File: config.mk
export PLATFORM = ihp-sg13g2
export DESIGN_NAME = multicycle_ctrl_flat
export DESIGN_NICKNAME = d
export VERILOG_FILES = /design/src/rtl/multicycle_ctrl_if.sv /design/src/rtl/multicycle_ctrl.sv /design/src/flat_wrapper.sv
export SDC_FILE = /design/constraint.sdc
export NUM_CORES = 1
export LEC_CHECK = 0
export ABC_AREA = 1
export BUFFER_PORTS_ARGS = -buffer_cell sg13g2_buf_2
export CAP_MARGIN = 20
export CORE_MARGIN = 20
export CORE_UTILIZATION = 49
export DETAILED_ROUTE_END_ITERATION = 7
export MAX_ROUTING_LAYER = Metal4
export PLACE_DENSITY_LB_ADDON = 0.08
export SETUP_SLACK_MARGIN = 0.15
export SLEW_MARGIN = 20
export SYNTH_ARGS = -nofsm -noshare
export SYNTH_HDL_FRONTEND = slang
export SYNTH_SLANG_ARGS = --single-unit
File: constraint.sdc
create_clock -name clk -period 1.5 [get_ports clk]
set_input_delay 0.3 -clock clk [delete_from_list [all_inputs] [get_ports clk]]
set_output_delay 0.3 -clock clk [all_outputs]
set_load 0.01 [all_outputs]
File: src/rtl/multicycle_ctrl_if.sv
// Handshake and control bundle between the multi-cycle controller (master)
// and the datapath / memory side (slave).
interface multicycle_ctrl_if #(
   parameter int unsigned CNT_W = 32
);
   logic             run;
   logic [5:0]       op;
   logic [5:0]       func;
   logic             zero;
   logic             imem_ack;
   logic             dmem_ack;
   logic             imem_req;
   logic             dmem_req;
   logic             dmem_we;
   logic             ir_write;
   logic             pc_write;
   logic [1:0]       pc_sel;
   logic             reg_write;
   logic             reg_dst;
   logic             mem_to_reg;
   logic             busy;
   logic             trap;
   logic [1:0]       trap_code;
   logic [CNT_W-1:0] instr_count;

   modport master (
      input  run, op, func, zero, imem_ack, dmem_ack,
      output imem_req, dmem_req, dmem_we, ir_write, pc_write, pc_sel,
             reg_write, reg_dst, mem_to_reg, busy, trap, trap_code, instr_count
   );

   modport slave (
      output run, op, func, zero, imem_ack, dmem_ack,
      input  imem_req, dmem_req, dmem_we, ir_write, pc_write, pc_sel,
             reg_write, reg_dst, mem_to_reg, busy, trap, trap_code, instr_count
   );
endinterface

File: src/rtl/multicycle_ctrl.sv
// Multi-cycle control FSM (IF/ID/EX/MEM/WB) with imem/dmem req/ack handshakes,
// a per-request watchdog, a retired-instruction counter and a sticky trap.
module multicycle_ctrl #(
   parameter int unsigned TIMEOUT = 16,
   parameter int unsigned CNT_W   = 32
) (
   input  logic clk,
   input  logic rst_n,
   multicycle_ctrl_if.master bus
);
   localparam int unsigned WAIT_W = (TIMEOUT > 2) ? $clog2(TIMEOUT) : 1;
   localparam logic [WAIT_W-1:0] WAIT_LAST = WAIT_W'(TIMEOUT - 1);

   typedef enum logic [2:0] {
      S_IDLE, S_IF, S_ID, S_EX, S_MEM, S_WB, S_TRAP
   } state_e;

   state_e            state_q, state_d;
   logic [WAIT_W-1:0] wait_q, wait_d;
   logic [CNT_W-1:0]  cnt_q, cnt_d;
   logic [1:0]        code_q, code_d;

   logic is_r, is_jr, is_ialu, is_lw, is_sw, is_beq, is_j;
   logic imem_req, dmem_req, dmem_we, ir_write, pc_write;
   logic reg_write, reg_dst, mem_to_reg, retire;
   logic [1:0] pc_sel;

   assign is_r    = (bus.op == 6'h00) && (bus.func != 6'h08);
   assign is_jr   = (bus.op == 6'h00) && (bus.func == 6'h08);
   assign is_ialu = (bus.op == 6'h08) || (bus.op == 6'h0C) ||
                    (bus.op == 6'h0D) || (bus.op == 6'h0F);
   assign is_lw   = (bus.op == 6'h23);
   assign is_sw   = (bus.op == 6'h2B);
   assign is_beq  = (bus.op == 6'h04);
   assign is_j    = (bus.op == 6'h02);

   always_ff @(posedge clk or negedge rst_n) begin
      if (!rst_n) begin
         state_q <= S_IDLE;
         wait_q  <= '0;
         cnt_q   <= '0;
         code_q  <= '0;
      end else begin
         state_q <= state_d;
         wait_q  <= wait_d;
         cnt_q   <= cnt_d;
         code_q  <= code_d;
      end
   end

   always_comb begin
      state_d    = state_q;
      wait_d     = wait_q;
      cnt_d      = cnt_q;
      code_d     = code_q;
      imem_req   = 1'b0;
      dmem_req   = 1'b0;
      dmem_we    = 1'b0;
      ir_write   = 1'b0;
      pc_write   = 1'b0;
      pc_sel     = 2'b00;
      reg_write  = 1'b0;
      reg_dst    = 1'b0;
      mem_to_reg = 1'b0;
      retire     = 1'b0;
      unique case (state_q)
         S_IDLE: if (bus.run) state_d = S_IF;
         S_IF: begin
            imem_req = 1'b1;
            if (bus.imem_ack) begin
               ir_write = 1'b1;
               pc_write = 1'b1;
               state_d  = S_ID;
            end else if (wait_q == WAIT_LAST) begin
               state_d = S_TRAP;
               code_d  = 2'b10;
            end
         end
         S_ID: state_d = S_EX;
         S_EX: begin
            if (is_beq) begin
               pc_sel   = 2'b01;
               pc_write = bus.zero;
               retire   = 1'b1;
            end else if (is_jr) begin
               pc_sel   = 2'b10;
               pc_write = 1'b1;
               retire   = 1'b1;
            end else if (is_j) begin
               pc_sel   = 2'b11;
               pc_write = 1'b1;
               retire   = 1'b1;
            end else if (is_lw || is_sw) begin
               state_d = S_MEM;
            end else if (is_r || is_ialu) begin
               state_d = S_WB;
            end else begin
               state_d = S_TRAP;
               code_d  = 2'b01;
            end
         end
         S_MEM: begin
            dmem_req = 1'b1;
            dmem_we  = is_sw;
            if (bus.dmem_ack) begin
               if (is_sw) retire  = 1'b1;
               else       state_d = S_WB;
            end else if (wait_q == WAIT_LAST) begin
               state_d = S_TRAP;
               code_d  = 2'b11;
            end
         end
         S_WB: begin
            reg_write  = 1'b1;
            reg_dst    = is_r;
            mem_to_reg = is_lw;
            retire     = 1'b1;
         end
         S_TRAP: state_d = S_TRAP;
         default: state_d = S_IDLE;
      endcase

      // run is only looked at here, at the instruction boundary
      if (retire) begin
         cnt_d   = cnt_q + CNT_W'(1);
         state_d = bus.run ? S_IF : S_IDLE;
      end

      // Any state change is an entry into IF/MEM or leaves the wait entirely
      if (state_d != state_q)
         wait_d = '0;
      else if ((imem_req && !bus.imem_ack) || (dmem_req && !bus.dmem_ack))
         wait_d = wait_q + WAIT_W'(1);
   end

   assign bus.imem_req    = imem_req;
   assign bus.dmem_req    = dmem_req;
   assign bus.dmem_we     = dmem_we;
   assign bus.ir_write    = ir_write;
   assign bus.pc_write    = pc_write;
   assign bus.pc_sel      = pc_sel;
   assign bus.reg_write   = reg_write;
   assign bus.reg_dst     = reg_dst;
   assign bus.mem_to_reg  = mem_to_reg;
   assign bus.busy        = (state_q != S_IDLE) && (state_q != S_TRAP);
   assign bus.trap        = (state_q == S_TRAP);
   assign bus.trap_code   = code_q;
   assign bus.instr_count = cnt_q;
endmodule

File: src/flat_wrapper.sv
// flat-port wrapper written by rule: the top's interface ports become plain ports
module multicycle_ctrl_flat 
#(
   parameter int unsigned TIMEOUT = 16,
   parameter int unsigned CNT_W   = 32
)
  (clk, rst_n, bus_run, bus_op, bus_func, bus_zero, bus_imem_ack, bus_dmem_ack, bus_imem_req, bus_dmem_req, bus_dmem_we, bus_ir_write, bus_pc_write, bus_pc_sel, bus_reg_write, bus_reg_dst, bus_mem_to_reg, bus_busy, bus_trap, bus_trap_code, bus_instr_count);
  multicycle_ctrl_if #(.CNT_W(CNT_W)) bus_i ();
  input  logic clk;
  input  logic rst_n;
  input wire logic [$bits(bus_i.run)-1:0] bus_run;
  input wire logic [$bits(bus_i.op)-1:0] bus_op;
  input wire logic [$bits(bus_i.func)-1:0] bus_func;
  input wire logic [$bits(bus_i.zero)-1:0] bus_zero;
  input wire logic [$bits(bus_i.imem_ack)-1:0] bus_imem_ack;
  input wire logic [$bits(bus_i.dmem_ack)-1:0] bus_dmem_ack;
  output wire logic [$bits(bus_i.imem_req)-1:0] bus_imem_req;
  output wire logic [$bits(bus_i.dmem_req)-1:0] bus_dmem_req;
  output wire logic [$bits(bus_i.dmem_we)-1:0] bus_dmem_we;
  output wire logic [$bits(bus_i.ir_write)-1:0] bus_ir_write;
  output wire logic [$bits(bus_i.pc_write)-1:0] bus_pc_write;
  output wire logic [$bits(bus_i.pc_sel)-1:0] bus_pc_sel;
  output wire logic [$bits(bus_i.reg_write)-1:0] bus_reg_write;
  output wire logic [$bits(bus_i.reg_dst)-1:0] bus_reg_dst;
  output wire logic [$bits(bus_i.mem_to_reg)-1:0] bus_mem_to_reg;
  output wire logic [$bits(bus_i.busy)-1:0] bus_busy;
  output wire logic [$bits(bus_i.trap)-1:0] bus_trap;
  output wire logic [$bits(bus_i.trap_code)-1:0] bus_trap_code;
  output wire logic [$bits(bus_i.instr_count)-1:0] bus_instr_count;
  assign bus_i.run = bus_run;
  assign bus_i.op = bus_op;
  assign bus_i.func = bus_func;
  assign bus_i.zero = bus_zero;
  assign bus_i.imem_ack = bus_imem_ack;
  assign bus_i.dmem_ack = bus_dmem_ack;
  assign bus_imem_req = bus_i.imem_req;
  assign bus_dmem_req = bus_i.dmem_req;
  assign bus_dmem_we = bus_i.dmem_we;
  assign bus_ir_write = bus_i.ir_write;
  assign bus_pc_write = bus_i.pc_write;
  assign bus_pc_sel = bus_i.pc_sel;
  assign bus_reg_write = bus_i.reg_write;
  assign bus_reg_dst = bus_i.reg_dst;
  assign bus_mem_to_reg = bus_i.mem_to_reg;
  assign bus_busy = bus_i.busy;
  assign bus_trap = bus_i.trap;
  assign bus_trap_code = bus_i.trap_code;
  assign bus_instr_count = bus_i.instr_count;
  multicycle_ctrl #(.TIMEOUT(TIMEOUT), .CNT_W(CNT_W)) u_core (.clk(clk), .rst_n(rst_n), .bus(bus_i));
endmodule
==> results.json, run 1 <==
{
  "status": "completed",
  "final_cell_area_um2": 5850,
  "comb_power_share": 0.324,
  "num-nets-final": 469,
  "grt_max_degree": 9,
  "startpoint": "u_core.bus.instr_count[6]",
  "tritoncts": "done",
  "fp-row-count": 23,
  "post_route_cells_drive_above_1_share": 0.349,
  "report.final.slew_viol_count": 0,
  "criticalPathCategory": "reg -> reg",
  "busiest_layer": "Metal2",
  "p_leak_nw": 168,
  "insertedDiodeCount": 0,
  "worstPathCellList": "nor2b_2, nand3_1, nor3_1, nand4_1, nor3_2, buf_2, nand2_2, o21ai_1, nand3_1, o21ai_1",
  "grt_use_metal4": 0.00135,
  "sequential_cell_area_fraction_in_the_yosys_report": 0.486,
  "die_h_um": 132,
  "net-switching-power_mw": 0.915,
  "number_of_clock_sinks_seen_by_cts": 41,
  "number_of_global_route_vias_before_repair": 2400,
  "place_area_um2": 5150,
  "grt-ovfl-total": 0,
  "timing.rr.end": "u_core.bus.instr_count[20]",
  "slew_at_the_pin_with_the_worst_max_slew_slack_ns": 0.231,
  "ff_latch_area_um2": 2020,
  "max_cap_violations": 0,
  "worst_clock_skew_ns": 0.00294,
  "n_fill_cell": 386,
  "post_synth_most_frequent_cells": "41 x dfrbpq_1, 38 x inv_1, 30 x nand2_1, 29 x nor2_1",
  "power_frac_clock": 0.145,
  "design.portCount": 64,
  "max-clock-path-buffers": 2,
  "hold_viol_final": 0,
  "detail_route.wl_per_cell_um": 20.7,
  "gr-usage-all-layers": 0.103,
  "rsz0062_at_grt": "yes",
  "synth-main-ff-cell": "dfrbpq_1",
  "ys_types": 25,
  "numPortBuffers": 63,
  "synth_largest_type_area_fraction": 0.486,
  "syn-num-nets": 293,
  "max_freq_mhz": 696,
  "postSynthRegisterBits": 41,
  "ff2ff_setup_slack_ns": 0.06,
  "initial_utilization": 0.519,
  "dr.pass1.iters": 4,
  "r2r.worst_path.cells": 10,
  "crit_path_max_incr_delay_ns": 0.20,
  "relSlewSlack": 0.908,
  "multiInputGateArea_um2": 2060,
  "dp.cells": 401,
  "post-synth-top-count-cell": "dfrbpq_1",
  "final_period_minus_worst_setup_slack_ns": 1.44,
  "syn_area_um2": 4140,
  "route.final.wire_length_mm": 9.46,
  "grt_pass1_wl_mm": 14.6,
  "global_route.usage.metal2": 0.185,
  "die-area_um2": 17400,
  "ys_warn_count": 1,
  "r2r_start": "u_core.bus.instr_count[6]",
  "area_growth_syn_to_layout_pct": 41.4,
  "floorplan.die.width_um": 132,
  "power_density_nw_per_um2": 572,
  "crit_path_max_fanout": 3,
  "dp_hpwl_mm": 7.09,
  "critPathRequiredTime_ns": 1.60,
  "synth_top_cell_by_area": "dfrbpq_1",
  "final-setup-viol-count": 0,
  "cp_data_arrival_time_ns": 1.54,
  "power.share.switching": 0.273,
  "p_int_mw": 2.43,
  "pwr-share-seq": 0.531,
  "core-area_um2": 7970,
  "cts_hold_buf": 0,
  "clkSlewWorstSetupHoldPaths_ns": 0.04,
  "worstSkewPairLatency_ns": 0.22,
  "grt_use_metal3": 0.117,
  "initial_antenna_violation_count": 0,
  "n_tap_cell": 0,
  "setup.worst_path.end_class": "register",
  "hold_slack_ns": 0.283,
  "stdcell_count": 456,
  "cts-buffers-inserted": 9,
  "pins_over_their_fanout_limit": 0,
  "hold_path_class": "in -> async",
  "via_count": 2379,
  "synthesized_netlist_cell_count": 275,
  "remaining_drc_errors": 0,
  "antenna_violating_nets_post_route": 0,
  "post_synth_main_area_contributors": "dfrbpq_1 49%, xnor2_1 5.6%, nand2_1 5.3%",
  "globalplace.congestion": 0.647,
  "drt-vias-per-instance": 5.22,
  "fin_crit_sh": 0.958,
  "cts_root_buf": "buf_4",
  "vdd_drop_max_v": 0.00488,
  "syn_avg_cell_area_um2": 15.0,
  "crit_path_start_kind": "register",
  "cpMaxStageDelayCell": "dfrbpq_2",
  "cts.htree.levels": 3,
  "fin_total_pwr_mw": 3.35,
  "drt_first_iter_violations": 86
}
==> final cells by class <==
| cell class | count | area share |
|---|---|---|
| clock buffers | 9 | 0.0223 |
| multi-input cells | 194 | 0.351 |
| clock inverters | 7 | 0.00651 |
| inverters | 38 | 0.0372 |
| repair buffers | 167 | 0.237 |
| flip-flops and latches | 41 | 0.346 |
==> how the worst max path moves through the flow <==
stage,end,slack [ns],cells after the start
2_1_floorplan,u_core.bus.instr_count[29],-0.01,12
3_3_place_gp,u_core.bus.instr_count[29],-0.1,13
3_5_place_dp,u_core.wait_q[1],-0.16,14
4_1_cts,u_core.wait_q[3],0.09,13
5_1_grt,u_core.bus.instr_count[6],-0.06,13
6_report,u_core.bus.instr_count[20],0.06,10
==> timing repair <==
action                                  4_1_cts  5_1_grt
setup buffers                                22       17
resized for setup                            30       37
pin swaps                                    18       22
endpoints found under the setup margin       32       40
==> critical path: cells and delay by family, from the launching register on <==
kind | cells | cell delay [ns]
simple gates | 7 | 0.82
flops | 1 | 0.20
compound gates | 2 | 0.17
buf+inv | 1 | 0.11
==> per-layer routing <==
| metal | wire length (um) | vias up |
|---|---|---|
| Metal2 | 4960 | 1041 |
| Metal1 | - | 1282 |
| Metal4 | 370 | 0 |
| Metal3 | 4130 | 56 |
| Metal5 | 0 | - |
==> registers in the layout (all words and copies together), names as in the netlist <==
name,cells
u_core.wait_q,4
u_core.bus.trap_code,2
u_core.state_q,3
u_core.bus.instr_count,32
==> through the flow <==
stage / TNS, ns / setup WS [ns] / utilization
6_report: 0 / 0.0633 / 0.734
5_1_grt: -0.358 / -0.0612 / 0.734
4_1_cts: 0 / 0.0917 / 0.703
3_5_place_dp: -1.44 / -0.161 / 0.646
3_3_place_gp: -0.651 / -0.0967 / 0.646
2_1_floorplan: -0.0130 / -0.0130 / -
==> cell families (layout without fill, tap and decap cells) <==
group                  Yosys count  in the layout  synth area share
buffers and inverters           40            221            0.0592
AO/OA/AOI/OAI                   29             29            0.0666
AND/OR/NAND/NOR                139            139             0.297
XOR/XNOR                        26             26            0.0912
flip-flops                      41             41             0.486
==> power by group through the flow <==
| stage | clock network, mW | logic [mW] | registers, mW |
|---|---|---|---|
| after floorplan | 0 | 0.470 | 1.82 |
| after global placement | 0 | 0.860 | 1.78 |
| after detailed placement | 0 | 0.879 | 1.78 |
| after CTS | 0.498 | 1.01 | 1.77 |
| after global routing | 0.537 | 1.21 | 1.79 |
| final | 0.486 | 1.08 | 1.78 |
==> cell usage in the layout, fill, tap and decap left out, drive strengths merged, types with 4 or more instances in the layout <==
master and n:
a21oi 13, nor3 19, nand4 12, inv 45, xor2 10, nand3 14
dfrbpq 41, nor2 32, buf 176, xnor2 16, nor2b 18, nand2 36
o21ai 12, nand2b 4
No activity file was read; power rests on OpenSTA's default activity.
==> run 2: changes to the inputs <==
Settings changed: CELL_PAD_IN_SITES_DETAIL_PLACEMENT set to 1, CELL_PAD_IN_SITES_GLOBAL_PLACEMENT set to 1, CORE_UTILIZATION 49 to 37, HOLD_SLACK_MARGIN set to 0.02.
==> results.json, run 2 (synthesized netlist as in run 1, its figures left out) <==
{
  "dp_hpwl_mm": 8.01,
  "remaining_drc_errors": 0,
  "die_h_um": 146,
  "stdcell_count": 481,
  "final_cell_area_um2": 6330,
  "final-setup-viol-count": 0,
  "status": "completed",
  "cts-buffers-inserted": 9,
  "fin_crit_sh": 0.988,
  "cp_data_arrival_time_ns": 1.60,
  "cts.htree.levels": 3,
  "gr-usage-all-layers": 0.0943,
  "grt_pass1_wl_mm": 16.2,
  "r2r_start": "u_core.state_q[1]",
  "worstSkewPairLatency_ns": 0.24,
  "max_cap_violations": 0,
  "antenna_violating_nets_post_route": 0,
  "slew_at_the_pin_with_the_worst_max_slew_slack_ns": 0.214,
  "number_of_flip_flops_in_the_largest_register": 32,
  "relSlewSlack": 0.915,
  "fp-row-count": 27,
  "hold_path_class": "reg -> reg",
  "max_freq_mhz": 675,
  "detail_route.wl_per_cell_um": 23.5,
  "pins_over_their_fanout_limit": 0,
  "dp.cells": 412,
  "ff_latch_area_um2": 2030,
  "clkSlewWorstSetupHoldPaths_ns": 0.05,
  "number_of_clock_sinks_seen_by_cts": 41,
  "initial_utilization": 0.386,
  "p_leak_nw": 261,
  "core-area_um2": 10700,
  "grt_max_degree": 9,
  "rsz0062_at_grt": "yes",
  "max-clock-path-buffers": 2,
  "dr.pass1.iters": 4,
  "worst_clock_skew_ns": 0.00475,
  "setup_ws_ns": 0.0187,
  "hold_slack_ns": 0.290,
  "metal2_length_mm": 6.61,
  "report.final.slew_viol_count": 0,
  "drt_first_iter_violations": 106,
  "critPathRequiredTime_ns": 1.62,
  "post_route_cells_drive_above_1_share": 0.383,
  "worst_hold_startpoint": "u_core.bus.instr_count[22]",
  "die-area_um2": 21200,
  "n_tap_cell": 0,
  "design.portCount": 64,
  "grt-ovfl-total": 0,
  "dp_slack_ns": -0.209,
  "insertedDiodeCount": 0,
  "criticalPathCategory": "in -> reg",
  "initial_antenna_violation_count": 0,
  "num-nets-final": 494,
  "finish.utilization": 0.590,
  "final_cell_mix": "99 x buf_1, 81 x buf_2, 36 x inv_1",
  "via_count": 2493,
  "tritoncts": "done",
  "crit_path_start_kind": "input pin",
  "multiInputGateArea_um2": 2120,
  "drt-vias-per-instance": 5.18,
  "startpoint": "bus_op[2]",
  "final_period_minus_worst_setup_slack_ns": 1.48,
  "floorplan.die.width_um": 146,
  "setup.worst_path.end_class": "register",
  "area_growth_syn_to_layout_pct": 53.0,
  "route.final.wire_length_mm": 11.3,
  "power_density_nw_per_um2": 571,
  "n_fill_cell": 772,
  "cts_root_buf": "buf_4",
  "number_of_global_route_vias_before_repair": 2583,
  "metal3RoutedLength_mm": 4.57,
  "detailroute.wirelength.metal4_um": 130,
  "globalplace.congestion": 0.626,
  "cts_hold_buf": 0,
  "place_area_um2": 5230,
  "vdd_drop_max_v": 0.00789,
  "crit_path_max_fanout": 4,
  "hold_viol_final": 0,
  "numPortBuffers": 63,
  "commonest_non_fill_non_tap_cell_in_the_layout": "buf_1"
}
run 2: cell count changes in the layout (fill, tap and decap cells not counted), sizes merged:
cell	delta
buf	+25
run 2: routing by layer:
layer | GRT usage | part of all wire | vias up
Metal4 | 0 | 0.011 | 0
Metal5 | - | 0 | -
Metal3 | 0.103 | 0.40 | 31
Metal1 | - | - | 1336
Metal2 | 0.177 | 0.58 | 1126
run 2: cell type report:
cell class | instances | share of cell area
Clock buffer | 9 | 0.0206
Timing Repair Buffer | 192 | 0.280
Sequential cell | 41 | 0.320
Inverter | 38 | 0.0381
Clock inverter | 7 | 0.00602
Multi-Input combinational cell | 194 | 0.335
run 2: final timing paths:
path                                              endpoint  slack [ns]  cells past startpoint
max in group asynchronous        u_core.bus.instr_count[4]        0.80                      3
worst max-delay path            u_core.bus.instr_count[28]        0.02                     15
worst min-delay path            u_core.bus.instr_count[22]        0.29                      1
worst max register to register  u_core.bus.instr_count[28]        0.02                     12
min in group asynchronous       u_core.bus.instr_count[30]        0.31                      1
worst min register to register  u_core.bus.instr_count[22]        0.29                      1
run 2: power by group:
part | total (mW) | internal [mW] | switching [mW]
clock | 0.511 | 0.235 | 0.276
sequential | 1.79 | 1.71 | 0.0825
combinational | 1.31 | 0.648 | 0.665
total | 3.61 | 2.59 | 1.02
run 2: per-stage QoR:
step,power (mW),setup TNS [ns]
final,3.61,0
after global routing,3.80,-0.867
after CTS,3.41,0
after detailed placement,2.69,-3.41
after global placement,2.67,-1.72
after floorplan,2.29,-0.0130
run 2: critical path, stage by stage:
cell and delay [ns]:
buf_2 0.07, inv_1 0.06, nor2_1 0.08, nor2b_1 0.14, nand2_2 0.08, nand2_2 0.04
nor2_2 0.03, nand2_2 0.05, buf_1 0.08, nand4_1 0.10, buf_2 0.12, nor3_2 0.09
nand3_1 0.16, buf_1 0.12, xnor2_1 0.08
run 2: repair_timing:
action,4_1_cts,5_1_grt
hold endpoints to repair,0,0
setup buffers,30,23
gates resized for setup,44,64
pin swaps,12,31
endpoints found under the setup margin,32,44
==> run 3: changes to the inputs <==
Settings changed: ABC_AREA 1 to not set, CORE_MARGIN 20 to 35, CORE_UTILIZATION 37 to 38.
==> results.json, run 3 <==
{
  "status": "completed",
  "number_of_global_route_vias_before_repair": 2591,
  "die_h_um": 176,
  "ff_latch_area_um2": 2030,
  "multiInputGateArea_um2": 2250,
  "r2r.worst_path.cells": 13,
  "final_cell_mix": "84 x buf_2, 72 x buf_1, 31 x dfrbpq_1",
  "fp-row-count": 27,
  "sequential_cell_area_fraction_in_the_yosys_report": 0.474,
  "synth-main-ff-cell": "dfrbpq_1",
  "stdcell_count": 433,
  "timing.rr.end": "u_core.bus.trap_code[1]",
  "syn_avg_cell_area_um2": 16.4,
  "number_of_flip_flops_in_the_largest_register": 32,
  "n_fill_cell": 749,
  "die-area_um2": 30800,
  "globalplace.congestion": 0.607,
  "num-nets-final": 446,
  "post_synth_most_frequent_cells": "41 x dfrbpq_1, 27 x xnor2_1, 20 x inv_1, 19 x nand2_1, 16 x nand3_1",
  "commonest_non_fill_non_tap_cell_in_the_layout": "buf_2",
  "final_period_minus_worst_setup_slack_ns": 1.44,
  "numPortBuffers": 63,
  "n_tap_cell": 0,
  "clkSlewWorstSetupHoldPaths_ns": 0.04,
  "criticalPathCategory": "in -> out",
  "cts.htree.levels": 3,
  "grt_max_degree": 9,
  "dp_slack_ns": -0.0784,
  "fin_crit_sh": 0.962,
  "setup.worst_path.end_class": "output port",
  "ys_warn_count": 1,
  "crit_path_max_incr_delay_ns": 0.23,
  "p_leak_nw": 279,
  "hold_path_class": "reg -> reg",
  "r2r_start": "u_core.state_q[2]",
  "post_route_cells_drive_above_1_share": 0.356,
  "combinational_family_with_the_most_area_after_synthesis": "simple AND/OR/NAND/NOR gates",
  "tritoncts": "done",
  "setup_ws_ns": 0.0566,
  "synth_top_cell_by_area": "dfrbpq_1",
  "core-area_um2": 10700,
  "ff2ff_setup_slack_ns": 0.08,
  "worstPathCellList": "buf_16, or4_1, buf_2, buf_1, nor3_2, and2_1, a221oi_1, inv_1, buf_2",
  "ys_types": 28,
  "via_count": 2479,
  "insertedDiodeCount": 0,
  "drt-vias-per-instance": 5.73,
  "initial_utilization": 0.395,
  "slew_at_the_pin_with_the_worst_max_slew_slack_ns": 0.275,
  "hold_slack_ns": 0.274,
  "syn_area_um2": 4240,
  "synth_largest_type_area_fraction": 0.474,
  "final-setup-viol-count": 0,
  "dr.pass1.iters": 4,
  "worstSkewPairLatency_ns": 0.23,
  "power_density_nw_per_um2": 548,
  "crit_path_start_kind": "input pin",
  "synth_xor_area_frac": 0.123,
  "area_growth_syn_to_layout_pct": 45.1,
  "hold_viol_final": 0,
  "cpMaxStageDelayCell": "or4_1",
  "floorplan.die.width_um": 176,
  "cts_root_buf": "buf_4",
  "number_of_clock_sinks_seen_by_cts": 41,
  "antenna_violating_nets_post_route": 0,
  "initial_antenna_violation_count": 0,
  "fin_total_pwr_mw": 3.37,
  "detail_route.wl_per_cell_um": 27.7,
  "critPathRequiredTime_ns": 1.20,
  "worst_hold_startpoint": "u_core.bus.instr_count[31]",
  "synthesized_netlist_cell_count": 258,
  "holdPathEnd": "u_core.bus.instr_count[31]",
  "cp_data_arrival_time_ns": 1.14,
  "syn-num-nets": 276,
  "worst_clock_skew_ns": 0.00654,
  "cts-buffers-inserted": 9,
  "crit_path_max_fanout": 3,
  "post_synth_mux_area_share": 0,
  "report.final.slew_viol_count": 0,
  "dp.cells": 369,
  "relSlewSlack": 0.890,
  "grt_pass1_wl_mm": 17.5,
  "post_synth_main_area_contributors": "dfrbpq_1 47%, xnor2_1 9.3%, nand3_1 3.4%",
  "rsz0062_at_grt": "yes",
  "drt_first_iter_violations": 96,
  "route.final.wire_length_mm": 12.0,
  "synth-compound-area-share": 0.0647,
  "critical_path.most_common_cell": "buf_2",
  "final.setup.tns_ns": 0,
  "holdPathStages": 1,
  "grt-ovfl-total": 0,
  "max_cap_violations": 0,
  "postSynthRegisterBits": 41,
  "pins_over_their_fanout_limit": 0,
  "dp_hpwl_mm": 8.83,
  "max_freq_mhz": 693,
  "gr-usage-all-layers": 0.0684,
  "design.portCount": 64,
  "remaining_drc_errors": 0,
  "post-synth-top-count-cell": "dfrbpq_1",
  "synth-simple-area-share": 0.293,
  "vdd_drop_max_v": 0.00608,
  "max-clock-path-buffers": 2
}
run 3: kinds of logic (layout without fill, tap and decap cells):
logic type | count (synthesis) | count (layout)
compound gates | 25 | 25
simple gates | 127 | 127
buf+inv | 29 | 204
xor+xnor | 36 | 36
flops | 41 | 41
run 3: worst max-delay path by stage:
stage	startpoint	endpoint	slack [ns]	depth (start not counted)
after floorplan	bus_func[4]	u_core.bus.instr_count[19]	-0.06	8
after global placement	bus_op[4]	u_core.bus.instr_count[26]	-0.05	9
after detailed placement	bus_op[4]	u_core.bus.instr_count[22]	-0.08	9
after CTS	u_core.state_q[2]	bus_pc_write	0.09	7
after global routing	u_core.state_q[2]	u_core.bus.instr_count[22]	-0.04	9
final	bus_op[3]	bus_pc_write	0.06	9
run 3: layer usage:
layer,vias up,part of all wire,GRT usage,routed length (um)
Metal5,-,0,-,0
Metal4,0,0.020,0,238
Metal2,1175,0.58,0.129,6920
Metal3,29,0.40,0.0750,4850
Metal1,1275,-,-,-
run 3: critical path, delay by kind of cell:
| family | cells | cell delay, ns |
|---|---|---|
| AO/OA/AOI/OAI | 1 | 0.04 |
| buffers and inverters | 5 | 0.36 |
| AND/OR/NAND/NOR | 3 | 0.45 |
run 3: power by group:
| part | total [mW] | switching, mW | internal (mW) |
|---|---|---|---|
| registers | 1.75 | 0.0781 | 1.67 |
| clock network | 0.491 | 0.256 | 0.234 |
| logic | 1.13 | 0.602 | 0.526 |
run 3: final cells by class:
| cell class | instances | share of cell area |
|---|---|---|
| multi-input combinational | 188 | 0.366 |
| clock inverter | 7 | 0.00620 |
| inverter | 20 | 0.0177 |
| clock buffer | 9 | 0.0213 |
| timing repair buffer | 168 | 0.259 |
| sequential | 41 | 0.330 |
run 3: timing repair:
action                     4_1_cts  5_1_grt
pin swaps                       11       34
hold buffers                     0        0
resized for setup               24       42
setup endpoints to repair       33       46
setup buffers                   22       26
run 3: through the flow:
step                utilization  instance area (um2)
floorplan                     -                 4290
global placement          0.492                 5280
detailed placement        0.492                 5280
CTS                       0.537                 5760
global route              0.573                 6150
finish                    0.573                 6150
